===== config.mk =====
export PLATFORM = asap7
export DESIGN_NAME = gpio_mod_counter
export DESIGN_NICKNAME = d
export VERILOG_FILES = /design/src/rtl/gpio_mod_counter.sv
export SDC_FILE = /design/constraint.sdc
export NUM_CORES = 1
export LEC_CHECK = 0
export BUFFER_PORTS_ARGS = -buffer_cell BUFx2_ASAP7_75t_R
export CORE_UTILIZATION = 50
export CORNER = BC
export CTS_BUF_LIST = BUFx2_ASAP7_75t_R
export DETAILED_ROUTE_END_ITERATION = 10
export GPL_TIMING_DRIVEN = 0
export PLACE_DENSITY = 0.77
export SLEW_MARGIN = 20
export SYNTH_ARGS = -nofsm -noshare
export SYNTH_HDL_FRONTEND = slang
export SYNTH_SLANG_ARGS = --single-unit

===== constraint.sdc =====
# times in ps, capacitances in fF
create_clock -name clk -period 240 [get_ports clk]
set_input_delay 0 -clock clk [delete_from_list [all_inputs] [get_ports clk]]
set_output_delay 0 -clock clk [all_outputs]
set_load 1 [all_outputs]

===== src/rtl/gpio_mod_counter.sv =====
// Modulo-N up/down counter with clear, load, one-shot stop, terminal pulse and wrap count.
// Latency: every output is registered, so it updates one cycle after its inputs are sampled. Backpressure: none; en gates each step.
module gpio_mod_counter #(
    parameter int WIDTH   = 10,
    parameter int MODULUS = 1000,
    parameter int WRAP_W  = 16
) (
    input  logic              clk,
    input  logic              reset,
    input  logic              en,
    input  logic              dir,
    input  logic              mode,
    input  logic              clr,
    input  logic              load,
    input  logic [WIDTH-1:0]  load_val,
    output logic [WIDTH-1:0]  data,
    output logic              tc,
    output logic              done,
    output logic [WRAP_W-1:0] wrap_cnt
);

    if (MODULUS < 2 || longint'(MODULUS) > (longint'(1) << WIDTH)) begin : g_bad_modulus
        $error("gpio_mod_counter: MODULUS must satisfy 2 <= MODULUS <= 2**WIDTH");
    end

    localparam logic [WIDTH-1:0]  TERM_UP  = WIDTH'(MODULUS - 1);
    localparam logic [WIDTH:0]    MOD_EXT  = (WIDTH + 1)'(MODULUS);
    localparam logic [WIDTH-1:0]  DATA_ONE = WIDTH'(1);
    localparam logic [WRAP_W-1:0] WRAP_ONE = WRAP_W'(1);

    logic [WIDTH-1:0]  data_q, data_d;
    logic              tc_q, tc_d;
    logic              done_q, done_d;
    logic [WRAP_W-1:0] wrap_q, wrap_d;

    logic [WIDTH-1:0]  term_val;
    logic              at_term;
    logic [WIDTH-1:0]  load_clamped;

    // The terminal follows the direction sampled on this very edge.
    assign term_val     = dir ? '0 : TERM_UP;
    assign at_term      = (data_q == term_val);
    assign load_clamped = ({1'b0, load_val} >= MOD_EXT) ? TERM_UP : load_val;

    always_comb begin
        data_d = data_q;
        tc_d   = 1'b0;
        done_d = done_q;
        wrap_d = wrap_q;
        if (clr) begin
            data_d = '0;
            done_d = 1'b0;
            wrap_d = '0;
        end else if (load) begin
            data_d = load_clamped;
            done_d = 1'b0;
        end else if (done_q) begin
            // Leaving one-shot only releases the stop; the next enabled edge does the step.
            if (!mode) begin
                done_d = 1'b0;
            end
        end else if (en) begin
            if (!at_term) begin
                data_d = dir ? (data_q - DATA_ONE) : (data_q + DATA_ONE);
            end else if (!mode) begin
                data_d = dir ? TERM_UP : '0;
                tc_d   = 1'b1;
                wrap_d = wrap_q + WRAP_ONE;
            end else begin
                done_d = 1'b1;
                tc_d   = 1'b1;
            end
        end
    end

    always_ff @(posedge clk or negedge reset) begin
        if (!reset) begin
            data_q <= '0;
            tc_q   <= 1'b0;
            done_q <= 1'b0;
            wrap_q <= '0;
        end else begin
            data_q <= data_d;
            tc_q   <= tc_d;
            done_q <= done_d;
            wrap_q <= wrap_d;
        end
    end

    assign data     = data_q;
    assign tc       = tc_q;
    assign done     = done_q;
    assign wrap_cnt = wrap_q;

endmodule


==> summary.txt, run 1 <==
Max Clk Rate = 3970 MHz
Port bufs = 43
Status = complete, but fails checks
Post-route M2 wirelength = 240 um
Number of synthesized register bits = 28
Final setup viols = 8
N_diodes = 0
Clock transition at path regs = 37 ps
M4 wire length = 82 um
Cts bufs inserted = 3
Register area share after synthesis = 0.346
RSZ-0062 raised after global routing = true
Setup WS pre-CTS = -28.7 ps
Worst slew margin = 0.708
Synth warnings = 1
CP endpoint kind = flip-flop
Unique masters post-synth = 35
Synth top cells by count = INVx1 (36), DFFASRHQNx1 (28), AND2x2 (15), XNOR2x2 (15)
Syn Std Cell Area = 30.7 um2
Fin. Hold Viols = 0
Highest net fanout along the worst path = 6
Wire length on M3 = 331 um
Row count = 28
Pwr Density = 9290 mW/mm2
Post-synthesis xor/xnor area fraction = 0.112
Total power = 0.386 mW
Detailed-route via count = 2685
Worst-Margin Slew = 93.5 ps
Arr. time, crit path = 281 ps
Int Pwr = 0.236 mW
Worst VDD drop = 3170 uV
Post-synthesis simple-gate area fraction = 0.250
Die area = 96.7 um2
Leak = 23.9 nW
Final Wtd Congestion = 0.562
Initial DRT Pass Iterations = 2
I/O pins = 45
Routed Antenna Nets = 0
Ys flop type = DFFASRHQNx1
Count leader, synth = INVx1
Largest net degree at the start of global routing = 29
Top area cells in the synthesized netlist = DFFASRHQNx1 (35%), XNOR2x2 (7.8%), INVx1 (5.1%)
Share of post-route cells with drive strength above 1 = 0.483
Compound-Gate Fraction of Synth Area = 0.191
Total global-route track usage = 0.0871
Drt wl/cell = 1.62 um
Min-delay worst type = in -> async
Chip width = 9.83 um
Post-route DRC violation count = 0
CTS Buffer Depth = 2
Final worst setup slack = -11.9 ps
CTS tree = built
First DRT Iteration DRCs = 33
Post-DP HPWL = 478 um
Max Slew Vio Count = 0
Yosys top cell area share = 0.346
Critical path launch point type = flip-flop
Sw Share = 0.389
Starting Density = 0.522
Core Region = 58.8 um2
Tcrit/Tclk final = 1.05
Vias in the first global route = 2444
Number of max-cap violations = 0
DR vias/cell = 6.42
WL final = 679 um
Net count, final = 381
Setup CP Type = reg -> reg
Worst EP required = 269 ps
Area growth, synth to finish = 35.3%
Adder-Cell Fraction of Synth Area = 0.00665
Max Clock Skew = 4.13 ps
Net Sw Power = 0.150 mW
Htree depth = 1
Synth area leader = DFFASRHQNx1
Filler cells = 342
Placed cell areas = 36.7 um2
Failing checks = negative setup slack
Clock share of power = 0.200
First-pass GRT wire length = 1110 um
Largest family of logic cells by synthesized area = simple AND/OR/NAND/NOR gates
Sequential share of power = 0.309
Syn avg cell area = 0.131 um2
Hold slack = 0.891 ps
Asr flop ratio synth = 1.00
Synth Instances = 234
Die height = 9.83 um
Min Tclk post-route = 252 ps
Root buf cell = BUFx2
Final Cell Area = 41.5 um2
Overflow after GRT = 0
Clk sinks = 28
Worst-skew pair later-pin latency = 40 ps
Comb power frac = 0.491
## what timing repair did
| action | CTS | global route |
|---|---|---|
| hold buffers | 30 | 1 |
| endpoints found under the hold margin | 40 | 1 |
| setup endpoints to repair | 19 | 24 |
| gates resized for setup | 4 | 6 |
| setup buffers | 18 | 7 |
| pin swaps | 10 | 11 |
## power groups by stage
stage	Combinational [mW]	Sequential, mW	Clock (mW)
final	0.189	0.119	0.0773
after global routing	0.196	0.120	0.0810
after CTS	0.183	0.119	0.0778
after detailed placement	0.161	0.123	0
after global placement	0.160	0.122	0
after floorplan	0.132	0.122	0
## cell families (layout without fill, tap and decap cells)
logic type                 count (synthesis)  after routing
AOI/OAI and AO/OA                         51             51
other                                      1             28
adders and majority gates                  1              1
DFF                                       28             28
xor gates and xnor gates                  21             21
buffers and inverters                     51            152
and+or+nand+nor                           81             81
## per-layer routing
layer / vias up / GRT usage / part of all wire
M1: 1019 / - / -
M2: 1424 / 0.201 / 0.35
M3: 212 / 0.177 / 0.49
M4: 30 / 0.0221 / 0.12
M5: 0 / 0.0234 / 0.035
M6: 0 / 0 / 0
M7: - / 0 / 0
## registers in the layout (all words and copies together) (netlist names)
| signal | count |
|---|---|
| wrap_cnt | 16 |
| data | 10 |
| done | 1 |
| tc | 1 |
## worst max-delay path, cell delays in order (launching register included)
cell and delay (ps):
DFFASRHQNx1 49, OR5x1 34, OA31x2 25, OR4x1 33, OR4x2 40, OR4x1 31, XNOR2x1 11, AND2x4 15
## layout by cell type (no fill, tap or decap), types with 5 or more instances in the layout
master / Yosys / final
BUFx2: 11 / 85
INVx1: 36 / 33
DFFASRHQNx1: 28 / 28
TIEHIx1: 1 / 28
BUFx3: 2 / 25
AND2x2: 15 / 15
XNOR2x2: 15 / 15
OR4x1: 14 / 14
AO21x1: 14 / 13
AND3x1: 11 / 11
OR3x1: 12 / 11
NAND2x1: 9 / 9
OA21x2: 8 / 8
AND4x1: 6 / 6
OAI21x1: 6 / 6
BUFx6f: 2 / 5
OA211x2: 5 / 5
XNOR2x1: 5 / 5
## cell type report
class,instances,area [um2],area share
timing repair buffer,99,7.76,0.187
buffer,13,1.14,0.0274
inverter,36,1.63,0.0393
tie,28,1.22,0.0295
multi-input combinational,154,17.2,0.415
tap,56,1.63,0.0393
clock inverter,1,0.0729,0.00176
clock buffer,3,0.219,0.00527
sequential,28,10.6,0.256
## path summary, 6_finish.rpt
| path | startpoint | end | slack (ps) | cells past startpoint |
|---|---|---|---|---|
| setup / recovery | data[5] | wrap_cnt[13] | -12 | 7 |
| hold / removal | reset | wrap_cnt[10] | 0.9 | 4 |
| setup reg to reg | data[5] | wrap_cnt[13] | -12 | 7 |
| hold reg to reg | wrap_cnt[14] | wrap_cnt[14] | 52 | 2 |
| max in group asynchronous | reset | data[8] | 213 | 4 |
| min in group clk | load_val[0] | data[0] | 0.9 | 4 |
## stage by stage
| step | std cells | util | TNS [ps] |
|---|---|---|---|
| 2_1_floorplan | 261 | - | -75.4 |
| 3_3_place_gp | 360 | 0.624 | -198 |
| 3_5_place_dp | 360 | 0.624 | -221 |
| 4_1_cts | 412 | 0.697 | -152 |
| 5_1_grt | 418 | 0.706 | -99.3 |
| 6_report | 418 | 0.706 | -48.4 |
No activity file was read; power rests on OpenSTA's default activity.
==> inputs of run 2 (changes only) <==
--- a/config.mk
+++ b/config.mk
@@ -11,7 +11,8 @@
 export CTS_BUF_LIST = BUFx2_ASAP7_75t_R
 export DETAILED_ROUTE_END_ITERATION = 10
 export GPL_TIMING_DRIVEN = 0
-export PLACE_DENSITY = 0.77
+export HOLD_SLACK_MARGIN = 2.0
+export PLACE_DENSITY = 0.74
 export SLEW_MARGIN = 20
 export SYNTH_ARGS = -nofsm -noshare
 export SYNTH_HDL_FRONTEND = slang
==> constraint.sdc (replaced) <==
# times in ps, capacitances in fF
create_clock -name clk -period 260 [get_ports clk]
set_input_delay 0 -clock clk [delete_from_list [all_inputs] [get_ports clk]]
set_output_delay 0 -clock clk [all_outputs]
set_load 1 [all_outputs]
==> run 2 against run 1 <==
The flow now finishes without violations. Combinational power fell by 10%. Global-route usage barely moved. Final cell count fell by 2.6%. Fmax fell by 1.1%. Routed wire length rose by 1.0%. Worst setup slack improved by 17 ps. Critical path depth rose by 1. Utilization fell by 2.1 points. Sequential cell count did not move. Worst hold slack improved by 1.4 ps. Critical path type unchanged. Largest cell class unchanged. Largest power group unchanged.
==> summary.txt, run 2 (same netlist as run 1, synthesis figures left out) <==
CTS Buffer Depth = 2 (unchanged)
Critical path launch point type = flip-flop
Share of post-route cells with drive strength above 1 = 0.456 (-0.0276)
Cts bufs inserted = 3 (unchanged)
Chip width = 9.83 um (unchanged)
Largest net degree at the start of global routing = 29 (unchanged)
CTS tree = built
Max Slew Vio Count = 0 (unchanged)
Final Cell Area = 40.3 um2 (-3.0%)
Clock share of power = 0.202 (+0.002)
CP endpoint kind = flip-flop
Post-DP HPWL = 477 um (-0.27%)
Fin. Hold Viols = 0 (unchanged)
Worst R2R Path Depth = 8 (+1)
Initial DRT Pass Iterations = 2 (unchanged)
Sw Share = 0.392 (+0.00325)
Core Region = 58.8 um2 (unchanged)
Sequential share of power = 0.314 (+0.005)
Die height = 9.83 um (unchanged)
First-pass GRT wire length = 1120 um (+1.2%)
Status = completed
Setup CP Type = reg -> reg
RSZ-0062 raised after global routing = false
WL final = 686 um (+1.0%)
Worst VDD drop = 2550 uV (-20%)
Hold slack = 2.24 ps (+1.35 ps)
Drt wl/cell = 1.69 um (+3.8%)
Row count = 28 (unchanged)
Commonest non-fill, non-tap cell in the layout = BUFx2
Min Tclk post-route = 255 ps (+2.87 ps)
DP Cell Count = 360 (unchanged)
Post-route DRC violation count = 0 (unchanged)
Int Pwr = 0.213 mW (-9.7%)
Total global-route track usage = 0.0869 (-0.000243)
Pwr Density = 8700 mW/mm2 (-6.4%)
Worst r2r dst = wrap_cnt[13]
Worst Setup SP = data[7]
Area growth, synth to finish = 31.3%
Worst-skew pair later-pin latency = 39 ps (about the same)
Commonest non-fill, non-tap cells in the layout = BUFx2 (87), INVx1 (34), DFFASRHQNx1 (28), TIEHIx1 (28)
Starting Density = 0.522 (unchanged)
Worst-Margin Slew = 97.6 ps (+4.04 ps)
Max Clock Skew = 3.66 ps (-0.470 ps)
Port bufs = 43 (unchanged)
Worst slew margin = 0.695 (-0.0126)
Max reg flops = 16 (unchanged)
N_diodes = 0 (unchanged)
Tcrit/Tclk final = 0.980 (-0.0697)
Htree depth = 1 (unchanged)
Clk sinks = 28 (unchanged)
Die area = 96.7 um2 (unchanged)
Post-route insts no fill = 407 (-2.6%)
Root buf cell = BUFx2
Final TNS setup = 0 ps (+48.4 ps)
Flop2flop setup slack = 5 ps (+17 ps)
Vias in the first global route = 2443 (-0.041%)
Max Clk Rate = 3930 MHz (-1.1%)
DR vias/cell = 6.59 (+2.6%)
Net Sw Power = 0.137 mW (-8.4%)
Min-delay worst type = in -> async
Highest net fanout along the worst path = 10 (+4)
Routed Antenna Nets = 0 (unchanged)
Final setup viols = 0 (-8)
Detailed-route via count = 2682 (-0.11%)
First DRT Iteration DRCs = 44 (+33%)
Final Wtd Congestion = 0.552 (-1.8%)
Placed cell areas = 36.6 um2 (-0.16%)
Arr. time, crit path = 283 ps (+3 ps)
Overflow after GRT = 0 (unchanged)
Comb power frac = 0.485 (-0.006)
Leak = 21.8 nW (-8.5%)
CP Capture Point = wrap_cnt[13]
Number of max-cap violations = 0 (unchanged)
Net count, final = 370 (-2.9%)
I/O pins = 45 (unchanged)
Filler cells = 353 (+3.2%)
Reg2reg start = data[7]
Clock transition at path regs = 37 ps (about the same)
Worst EP required = 288 ps (+20 ps)
Final core occ = 0.685 (-0.0211)
-- run 2: cell count changes in the layout (fill, tap and decap cells not counted), sizes merged --
cell  change
BUF      -11
-- run 2: through the flow --
| step | power [mW] | setup slack [ps] |
|---|---|---|
| 2_1_floorplan | 0.234 | 2.19 |
| 3_3_place_gp | 0.260 | -6.57 |
| 3_5_place_dp | 0.261 | -8.73 |
| 4_1_cts | 0.347 | 1.65 |
| 5_1_grt | 0.361 | 0.138 |
| 6_report | 0.350 | 5.24 |
-- run 2: cell type report --
cell class	instances	area, um2	share of cell area
buffer	13	1.12	0.0279
clock buffer	3	0.219	0.00543
clock inverter	1	0.0729	0.00181
inverter	36	1.60	0.0398
multi-input combinational	154	17.2	0.427
sequential	28	10.6	0.264
tap	56	1.63	0.0406
tie	28	1.22	0.0304
timing repair buffer	88	6.60	0.164
-- run 2: timing repair --
action / 4_1_cts / 5_1_grt
resized for setup: 1 / 4
hold buffers: 32 / 0
setup buffers: 7 / 6
pin swaps: 5 / 4
setup endpoints to repair: 8 / 10
hold endpoints to repair: 40 / 0
-- run 2: per-layer routing --
layer | global-route usage | wire length [um] | vias up | share of wire
M1 | - | - | 998 | -
M2 | 0.219 | 274 | 1474 | 0.40
M3 | 0.162 | 316 | 187 | 0.46
M4 | 0.0216 | 75 | 23 | 0.11
M5 | 0.0221 | 20 | 0 | 0.029
M6 | 0 | 0 | 0 | 0
M7 | 0 | 0 | - | 0
-- run 2: worst min-delay path by stage --
stage | from | end | slack (ps) | depth (start not counted)
global route | load_val[9] | data[9] | 3 | 4
detailed placement | mode | done | 15 | 2
global placement | mode | done | 15 | 2
floorplan | reset | data[0] | -17 | 0
CTS | load_val[9] | data[9] | 2 | 4
finish | reset | wrap_cnt[11] | 2 | 4
-- run 2: power groups by stage --
stage | logic, mW | clock network (mW) | registers [mW]
after floorplan | 0.121 | 0 | 0.112
after global placement | 0.147 | 0 | 0.113
after detailed placement | 0.148 | 0 | 0.113
after CTS | 0.165 | 0.0713 | 0.110
after global routing | 0.176 | 0.0746 | 0.110
final | 0.170 | 0.0706 | 0.110
-- run 2: worst max-delay path, stage by stage (launching register included) --
cell	delay [ps]
DFFASRHQNx1	49
BUFx2	27
NAND2x1	13
OA31x2	21
OR4x1	34
OR4x2	40
OR4x1	32
XNOR2x1	11
AND2x4	15
==> inputs of run 3 (changes only) <==
--- a/config.mk
+++ b/config.mk
@@ -12,7 +12,7 @@
 export DETAILED_ROUTE_END_ITERATION = 10
 export GPL_TIMING_DRIVEN = 0
 export HOLD_SLACK_MARGIN = 2.0
-export PLACE_DENSITY = 0.74
+export PLACE_DENSITY = 0.77
 export SLEW_MARGIN = 20
 export SYNTH_ARGS = -nofsm -noshare
 export SYNTH_HDL_FRONTEND = slang
==> run 3 against run 2 <==
The flow now finishes with violations (negative hold slack). Critical path depth is the same. Utilization increased by 0.69 points. Combinational power about the same. Clock power about the same. Via count shrank 4.3%. Die area unchanged. Worst hold slack got worse by 3.8 ps. Non-clock buffer count is 5 higher. Critical endpoint unchanged.
==> summary.txt, run 3 (same netlist as run 1, synthesis figures left out) <==
Max Slew Vio Count = 0 (unchanged)
Failing checks = negative hold slack
Clock share of power = 0.200 (-0.002)
Highest net fanout along the worst path = 6 (-4)
Setup WS pre-CTS = -9.70 ps (-0.965 ps)
Worst slew margin = 0.697 (+0.00173)
Setup CP Type = reg -> reg
Routed Antenna Nets = 0 (unchanged)
Worst-Margin Slew = 97.0 ps (-0.553 ps)
Comb power frac = 0.490 (+0.005)
Row count = 28 (unchanged)
RSZ-0062 raised after global routing = false
Clock transition at path regs = 39 ps (+2 ps)
Total global-route track usage = 0.0838 (-0.00304)
Vias in the first global route = 2375 (-2.8%)
DR vias/cell = 6.23 (-5.5%)
Worst R2R Path Depth = 8 (unchanged)
Worst EP required = 292 ps (+3 ps)
Final Wtd Congestion = 0.563 (+2.1%)
Root buf cell = BUFx2
Area growth, synth to finish = 32.6%
Min Tclk post-route = 256 ps (+1.25 ps)
Tcrit/Tclk final = 0.985 (+0.00482)
Largest net degree at the start of global routing = 29 (unchanged)
Net count, final = 375 (+1.4%)
Worst-skew pair later-pin latency = 40 ps (about the same)
CTS Buffer Depth = 2 (unchanged)
Clk sinks = 28 (unchanged)
Starting Density = 0.522 (unchanged)
Sequential share of power = 0.310 (-0.004)
Final core occ = 0.692 (+0.00694)
First-pass GRT wire length = 1070 um (-4.5%)
Core Region = 58.8 um2 (unchanged)
Chip width = 9.83 um (unchanged)
Max reg flops = 16 (unchanged)
Final setup viols = 0 (unchanged)
Arr. time, crit path = 288 ps (+5 ps)
Critical path launch point type = flip-flop
Net Sw Power = 0.137 mW (about the same)
CP endpoint kind = flip-flop
Reg2reg start = data[0]
Post-DP HPWL = 494 um (+3.6%)
WL final = 679 um (-1.0%)
Min-delay worst type = in -> async
Final worst setup slack = 3.99 ps (-1.25 ps)
Port bufs = 43 (unchanged)
Int Pwr = 0.216 mW (+1.4%)
M4 wire length = 62 um (-17%)
Cts bufs inserted = 3 (unchanged)
Number of max-cap violations = 0 (unchanged)
Initial DRT Pass Iterations = 4 (+2)
Hold slack = -1.59 ps (-3.83 ps)
Die area = 96.7 um2 (unchanged)
Worst VDD drop = 3020 uV (+19%)
Overflow after GRT = 0 (unchanged)
Die height = 9.83 um (unchanged)
Max Clock Skew = 5.04 ps (+1.38 ps)
Status = complete, but fails checks
Worst Setup SP = data[0]
Pwr Density = 8680 mW/mm2 (-0.15%)
Leak = 22.2 nW (+1.6%)
Commonest non-fill, non-tap cell in the layout = BUFx2
Post-route M2 wirelength = 248 um (-9.5%)
Wire length on M3 = 345 um (+9.2%)
Commonest non-fill, non-tap cells in the layout = BUFx2 (89), INVx1 (34), DFFASRHQNx1 (28), TIEHIx1 (28), BUFx3 (18)
Detailed-route via count = 2566 (-4.3%)
Sw Share = 0.389 (-0.00330)
Max Clk Rate = 3910 MHz (-0.49%)
Total power = 0.353 mW (+0.86%)
Post-route DRC violation count = 0 (unchanged)
First DRT Iteration DRCs = 67 (+52%)
Drt wl/cell = 1.65 um (-2.2%)
Fin. Hold Viols = 2 (+2)
CTS tree = built
N_diodes = 0 (unchanged)
Htree depth = 1 (unchanged)
I/O pins = 45 (unchanged)
Share of post-route cells with drive strength above 1 = 0.463 (+0.00764)
-- run 3: worst paths after layout --
path	endpoint	slack [ps]
worst max register to register	wrap_cnt[13]	4
max in group asynchronous	data[5]	230
worst max-delay path	wrap_cnt[13]	4
worst min-delay path	wrap_cnt[13]	-2
worst min register to register	wrap_cnt[14]	53
min in group clk	done	4
-- run 3: what timing repair did --
| action | CTS | global route |
|---|---|---|
| hold buffers | 34 | 1 |
| setup buffers | 9 | 6 |
| pin swaps | 7 | 3 |
| hold endpoints to repair | 40 | 1 |
| gates resized for setup | 1 | 6 |
| endpoints found under the setup margin | 8 | 11 |
-- run 3: power groups by stage --
stage | sequential, mW | combinational (mW) | clock (mW)
finish | 0.110 | 0.173 | 0.0705
global route | 0.110 | 0.179 | 0.0750
CTS | 0.110 | 0.168 | 0.0725
detailed placement | 0.113 | 0.148 | 0
global placement | 0.113 | 0.147 | 0
floorplan | 0.112 | 0.121 | 0
-- run 3: per-stage QoR --
| step | std cells | hold WS (ps) | cell area [um2] | TNS [ps] |
|---|---|---|---|---|
| floorplan | 261 | -16.9 | 31.9 | 0 |
| global placement | 360 | 15.1 | 36.6 | -15.5 |
| detailed placement | 360 | 15.4 | 36.6 | -22.8 |
| CTS | 407 | 2.38 | 40.2 | -3.42 |
| global route | 412 | 3.26 | 40.7 | 0 |
| finish | 412 | -1.59 | 40.7 | 0 |
-- run 3: per-layer routing --
layer | share of wire | global-route usage | up-vias
M3 | 0.51 | 0.176 | 144
M4 | 0.091 | 0.0208 | 24
M7 | 0 | 0 | -
M5 | 0.032 | 0.0204 | 0
M2 | 0.37 | 0.189 | 1389
M1 | - | - | 1009
M6 | 0 | 0 | 0
-- run 3: final cells by class --
type                    count  area (um2)
multi-input cells         154        17.2
well taps                  56        1.63
repair buffers             93        7.00
flip-flops and latches     28        10.6
inverters                  36        1.60
plain buffers              13        1.14
clock buffers               3       0.219
fillers                   344        18.1
tie cells                  28        1.22
clock inverters             1      0.0729
-- run 3: worst max-delay path: stages, from the launching register on --
cell and delay [ps]:
DFFASRHQNx1 49, BUFx6f 17, OR5x1 28, OA21x2 16, OR4x1 36, OR4x2 41
OR4x1 32, XNOR2x1 11, AND2x4 15
